===== src/rtl/axi4_w_drop_gate.sv =====
// rtl/axi4_w_drop_gate.sv - W-channel gate that forwards or drops bursts per AW-side decision
module axi4_w_drop_gate #(
    parameter int AXI_DATA_WIDTH = 32,
    parameter int AXI_USER_WIDTH = 2,
    parameter int DEC_DEPTH      = 4
) (
    input  logic                        axi4_aclk,
    input  logic                        axi4_arstn,
    input  logic                        dec_valid_i,
    input  logic                        dec_drop_i,
    output logic                        dec_ready_o,
    input  logic [AXI_DATA_WIDTH-1:0]   s_axi4_wdata,
    input  logic                        s_axi4_wvalid,
    output logic                        s_axi4_wready,
    input  logic [AXI_DATA_WIDTH/8-1:0] s_axi4_wstrb,
    input  logic                        s_axi4_wlast,
    input  logic [AXI_USER_WIDTH-1:0]   s_axi4_wuser,
    output logic [AXI_DATA_WIDTH-1:0]   m_axi4_wdata,
    output logic                        m_axi4_wvalid,
    input  logic                        m_axi4_wready,
    output logic [AXI_DATA_WIDTH/8-1:0] m_axi4_wstrb,
    output logic                        m_axi4_wlast,
    output logic [AXI_USER_WIDTH-1:0]   m_axi4_wuser,
    output logic                        drop_done_o,
    output logic [15:0]                 drop_cnt_o
);
    localparam int PTR_W = $clog2(DEC_DEPTH);
    localparam int CNT_W = PTR_W + 1;
    localparam logic [CNT_W-1:0] FULL_CNT = CNT_W'(DEC_DEPTH);

    typedef enum logic [1:0] {
        IDLE = 2'd0,
        FWD  = 2'd1,
        DROP = 2'd2
    } state_t;

    state_t               state;
    logic [DEC_DEPTH-1:0] dec_mem;
    logic [PTR_W-1:0]     wr_ptr;
    logic [PTR_W-1:0]     rd_ptr;
    logic [CNT_W-1:0]     count;
    logic [CNT_W-1:0]     count_next;
    logic                 dec_ready_q;
    logic                 push;
    logic                 pop;
    logic                 drop_done_q;
    logic [15:0]          drop_cnt_q;

    // Ready is registered, so a pop while full only frees space from the next cycle on.
    assign push = dec_valid_i & dec_ready_q;
    // Only IDLE consumes a decision; count reflects last edge, so no same-cycle bypass.
    assign pop  = (state == IDLE) && (count != '0);

    // Occupancy after this edge, used for both the counter and the registered ready.
    always_comb begin
        count_next = count;
        if (push && !pop) begin
            count_next = count + CNT_W'(1);
        end else if (!push && pop) begin
            count_next = count - CNT_W'(1);
        end
    end

    // Decision FIFO storage, pointers, occupancy and registered ready.
    always_ff @(posedge axi4_aclk) begin
        if (!axi4_arstn) begin
            dec_mem     <= '0;
            wr_ptr      <= '0;
            rd_ptr      <= '0;
            count       <= '0;
            dec_ready_q <= 1'b1;
        end else begin
            if (push) begin
                dec_mem[wr_ptr] <= dec_drop_i;
                wr_ptr          <= wr_ptr + PTR_W'(1);
            end
            if (pop) begin
                rd_ptr <= rd_ptr + PTR_W'(1);
            end
            count       <= count_next;
            dec_ready_q <= (count_next != FULL_CNT);
        end
    end

    // Burst state machine; the drop-completion pulse and counter update on the last dropped beat.
    always_ff @(posedge axi4_aclk) begin
        if (!axi4_arstn) begin
            state       <= IDLE;
            drop_done_q <= 1'b0;
            drop_cnt_q  <= '0;
        end else begin
            drop_done_q <= 1'b0;
            case (state)
                IDLE: begin
                    if (pop) begin
                        state <= dec_mem[rd_ptr] ? DROP : FWD;
                    end
                end
                FWD: begin
                    if (s_axi4_wvalid && m_axi4_wready && s_axi4_wlast) begin
                        state <= IDLE;
                    end
                end
                DROP: begin
                    if (s_axi4_wvalid && s_axi4_wlast) begin
                        state       <= IDLE;
                        drop_done_q <= 1'b1;
                        if (drop_cnt_q != 16'hFFFF) begin
                            drop_cnt_q <= drop_cnt_q + 16'd1;
                        end
                    end
                end
                default: state <= IDLE;
            endcase
        end
    end

    // Payload always follows upstream; it is only meaningful while m_axi4_wvalid is high.
    assign m_axi4_wdata  = s_axi4_wdata;
    assign m_axi4_wstrb  = s_axi4_wstrb;
    assign m_axi4_wlast  = s_axi4_wlast;
    assign m_axi4_wuser  = s_axi4_wuser;
    assign m_axi4_wvalid = (state == FWD) && s_axi4_wvalid;
    assign s_axi4_wready = (state == FWD) ? m_axi4_wready : (state == DROP);

    assign dec_ready_o = dec_ready_q;
    assign drop_done_o = drop_done_q;
    assign drop_cnt_o  = drop_cnt_q;

endmodule

===== config.mk =====
export PLATFORM = asap7
export DESIGN_NAME = axi4_w_drop_gate
export DESIGN_NICKNAME = d
export VERILOG_FILES = /design/src/rtl/axi4_w_drop_gate.sv
export SDC_FILE = /design/constraint.sdc
export NUM_CORES = 1
export LEC_CHECK = 0
export ABC_AREA = 1
export CORE_MARGIN = 1
export CORE_UTILIZATION = 35
export CORNER = BC
export DETAILED_ROUTE_END_ITERATION = 8
export DONT_BUFFER_PORTS = 1
export SETUP_SLACK_MARGIN = 40.0
export SLEW_MARGIN = 10
export SYNTH_ARGS = -nofsm -noshare
export SYNTH_HDL_FRONTEND = slang
export SYNTH_SLANG_ARGS = --single-unit

===== constraint.sdc =====
# times in ps, capacitances in fF
create_clock -name axi4_aclk -period 289 [get_ports axi4_aclk]
set_input_delay 43.35 -clock axi4_aclk [delete_from_list [all_inputs] [get_ports axi4_aclk]]
set_output_delay 43.35 -clock axi4_aclk [all_outputs]
set_load 2 [all_outputs]

* Word level (Yosys, flattened, before mapping) *
Cells that the tools add are included.

storage, ports and cells
  input port bits = 45
  logic and storage cells = 53
  flip-flop bits (word level) = 31

operators by class
  order comparisons = 3
  mux-type cells = 14
  reductions and logical operators = 15
  bitwise gates (word level) = 1
  eq/ne operators = 7
  $add $sub $neg = 5

operators with widths
  cell                   count
  $add 16x1->16 const B  1
  $ne 16x16->1 const B   1
  $logic_and 1x1->1      8
  $mux 2                 4
  $lt 2x3->1 const B     2
  $mux 3                 2
  $ne 2x2->1 const B     3
  $pmux 2 s3             1
  $reduce_and 3->1       2
  $add 2x1->2 const B    2
  $bwmux 4               1
  $mux 1                 4
  $add 3x1->3 const B    1
  $ne 3x3->1 const B     1
  $reduce_bool 3->1      1
  $sub 3x1->3 const B    1
  $bmux 1 s2             1
  $demux 1 s2            1
  $eq 2x1->1 const B     1
  $eq 2x2->1 const B     1
  $ge 2x1->1 const B     1
  $logic_not 1->1        2
  $logic_not 2->1        1
  $reduce_and 2->1       1
  $and 1x1->1            1

* Logic depth before layout (Yosys ltp) *
  depth in word-level cells = 6
  mapped depth = 9
  depth with buffers taken out = 8

* Least setup slack after synthesis *
Ideal clock, no wire load.

  kind = reg2reg
  from = register drop_cnt_q[0] (netlist: drop_cnt_o[0])
  to = register drop_cnt_q[0] (netlist: drop_cnt_o[0])
  path slack = 108.2 ps
  clock period less this slack = 180.8 ps
  cell stages (with the launch flop) = 7
  required time = 277.8 ps
  data arrival time = 169.6 ps
  setup time = 11.2 ps
  cell sequence = DFFHQNx1 NOR2x2 NAND3x2 NOR2x2 AOI21x1 XOR2x1 NOR2x2

between the ends
  cells in the longest elaborated chain, start to end = 2
  elaborated cells on any way between the ends = 3
  those cells by class = 1 x add/sub; 1 x eq/ne; 1 x reduce/logical

RTL lines
  item                                                                   line  RTL
  from (decl)                                                            47    logic [15:0] drop_cnt_q;
  from (signal assigned)                                                 109   drop_cnt_q <= drop_cnt_q + 16'd1;
  parallel branches: the longest is 2 deep, another holds $add 16x1->16  n/a

Several ways; the timed one is not identified.
A chain may end at the register's enable or synchronous reset.

* Final worst setup path *
  from = register drop_cnt_q[5] (netlist: drop_cnt_o[5])
  to = register drop_cnt_q[0] (netlist: drop_cnt_o[0])

between the ends
  cells in the longest elaborated chain, start to end = 2

RTL lines
  item                        line  RTL
  $ne 16x16->1                108   if (drop_cnt_q != 16'hFFFF) begin
  $reduce_and 3->1 (no line)  n/a

Every way passes these cells.

==> flow_summary.ini <==
[outcome]
status = finished, final reports clean

[clock_network]
cts_hold_buffers = 0
clk_latency_ps = 40
path_clk_slew_ps = 28
cts-root-buf = BUFx2
clock_sinks = 31
cts_tree = built
postCtsResizedCells = 0
htreeDepth = 2
post_cts.repair.setup_buffers = 0
cts.path.max_buffers = 2
cts_buffers = 5

[timing]
rsz0062_at_grt = false
finalClockSkew_ps = 3.79
fin_tns_setup_ps = 0
finalMaxSlewViolations = 0
min_period_ps = 192
clock.fmax_mhz = 5220
tightest_slew_ps = 105
post-route-period-util = 0.663
setup_viol = 0
max_slew_margin = 0.673
setup_ws_ps = 97.5
finalHoldWorstSlack_ps = 3.42
final_hold_viol_count = 0

[worst_setup_path]
arrival_ps = 228
critPathKind = flip-flop to flip-flop
cp_max_fo = 9
endpoint_kind = flip-flop
cp.required_ps = 325
start_kind = flip-flop

[logic_synthesis]
synth-seq-cells = 31
yosys-top-cells-area = DFFHQNx1 29%, NOR2x1 10%, BUFx2 9.5%, NAND2x1 7.8%, AOI21x1 7.1%
yosys_warnings = 1
yosys.area.top_type_share = 0.289
synthCells = 274
ys_types = 26
yosys.area.top_type = DFFHQNx1
ys_seq_area_frac = 0.289
synth_nets = 319
synth_area_um2 = 31.3
avgSynthCellArea_um2 = 0.114

[final_layout]
drive_gt1_frac = 0.204
fillers = 441
final_cell_mix = 36 x NOR2x1, 33 x INVx1, 31 x DFFHQNx1
nets = 284
multi_input_area_um2 = 17.3
synthToLayoutAreaGrowth_pct = -0.606
diodes = 0
layout_commonest_cell = NOR2x1
seqCellArea_um2 = 9.04

[power]
seqPwrFrac = 0.382
p_per_area_nw_per_um2 = 18400
p_leak_uw = 0.0175
p_comb_frac = 0.364
netSwitchingFraction = 0.383
ir_worst_vdd_v = 0.00356
switchingPower_uw = 219
clkPwrFrac = 0.254
power.internal_uw = 353

[routing]
viasPerCell = 5.91
detail_route.iter0.violations = 29
finalWirelength_um = 487
ant_nets = 0
drc_errors = 0
wl_m3_um = 209
wl_per_cell_um = 1.58
wl_m4_um = 46
dr.pass1.iters = 3
wl_m2_um = 208
num_vias = 1819

[placed_design]
gp_congestion = 0.538
io_buffers = 0
place_ws_ps = 95.4
dp_hpwl_um = 382

[floorplanning]
die_h_um = 11.5
core_area_um2 = 86.3
rows = 34
ios = 104
die_x_um = 11.5
design.die.area_um2 = 131
initial_utilization = 0.363

[grt]
grt_start_max_net_pins = 17
grt_overflow_total = 0
grt_use_total = 0.0464
grt_pass1_vias = 1759
grt_pass1_wl_um = 806

[worst_hold_path]
hp-class = primary input to flip-flop

[job]
max-cap-violations = 0
final timing paths:
kind | from | to | slack, ps | cells after the start
hold / removal | axi4_arstn | drop_cnt_o[10] | 3 | 2
hold reg to reg | dec_mem[3] | dec_mem[3] | 39 | 1
setup reg to reg | drop_cnt_o[5] | drop_cnt_o[0] | 97 | 6
setup / recovery | drop_cnt_o[5] | drop_cnt_o[0] | 97 | 6
per-stage QoR:
stage	instance area [um2]	util	cells	total power, uW
after floorplan	31.3	-	274	438
after global placement	30.0	0.348	299	434
after detailed placement	30.0	0.348	299	435
after CTS	31.1	0.360	307	576
after global routing	31.1	0.361	308	594
final	31.1	0.361	308	572
power by group through the flow:
stage	clock network (uW)	registers [uW]	logic [uW]
2_1_floorplan	0	223	215
3_3_place_gp	0	225	208
3_5_place_dp	0	226	210
4_1_cts	147	219	210
5_1_grt	153	221	221
6_report	145	219	209
cells by family (layout without fill, tap and decap cells):
| logic type | after synthesis | after routing | share of synthesized area |
|---|---|---|---|
| XOR/XNOR | 3 | 3 | 0.0158 |
| AND/OR/NAND/NOR | 108 | 108 | 0.355 |
| buffers and inverters | 80 | 46 | 0.160 |
| flip-flops | 31 | 31 | 0.289 |
| AO/OA/AOI/OAI | 52 | 52 | 0.180 |
cell type report:
class	instances	share of cell area
Multi-Input combinational cell	163	0.555
Inverter	37	0.0567
Tap cell	68	0.0637
Clock inverter	2	0.00656
Sequential cell	31	0.290
Clock buffer	6	0.0258
Timing Repair Buffer	1	0.00234
sequential cells by signal, indices dropped and copies added (netlist names):
| name | cells |
|---|---|
| drop_cnt_o | 16 |
| drop_done_o | 1 |
| rd_ptr | 2 |
| dec_ready_o | 1 |
| state | 2 |
| count | 3 |
| dec_mem | 4 |
| wr_ptr | 2 |
worst max-delay path, stage by stage (launching register included):
cell      delay (ps)
DFFHQNx1          56
NOR2x1            24
NAND2x2           17
NOR3x2            17
AOI21x1           36
XOR2x1            27
NOR2x2             8
routing by layer:
metal | share of wire | vias to the layer above | global-route usage
M6 | 0.0021 | 0 | 0.00239
M3 | 0.43 | 85 | 0.0823
M1 | - | 744 | -
M5 | 0.043 | 10 | 0.0171
M7 | 0 | - | 0
M4 | 0.094 | 62 | 0.0228
M2 | 0.43 | 918 | 0.105
synth_stat cells:
cell	count
AO22x1	1
BUFx2	41
OA21x2	6
XOR2x2	1
NOR2x2	7
INVx2	3
XOR2x1	1
AO21x1	12
AND3x1	12
INVx1	33
AND2x2	10
BUFx4f	1
INVx8	1
NAND2x2	6
XNOR2x2	1
NAND2x1	28
OA211x2	3
OAI21x1	11
NAND3x1	4
NAND3x2	1
NOR2x1	36
DFFHQNx1	31
AOI21x1	19
NOR3x2	1
NOR3x1	3
BUFx6f	1
Note: power is estimated with default switching activity, not from simulation.
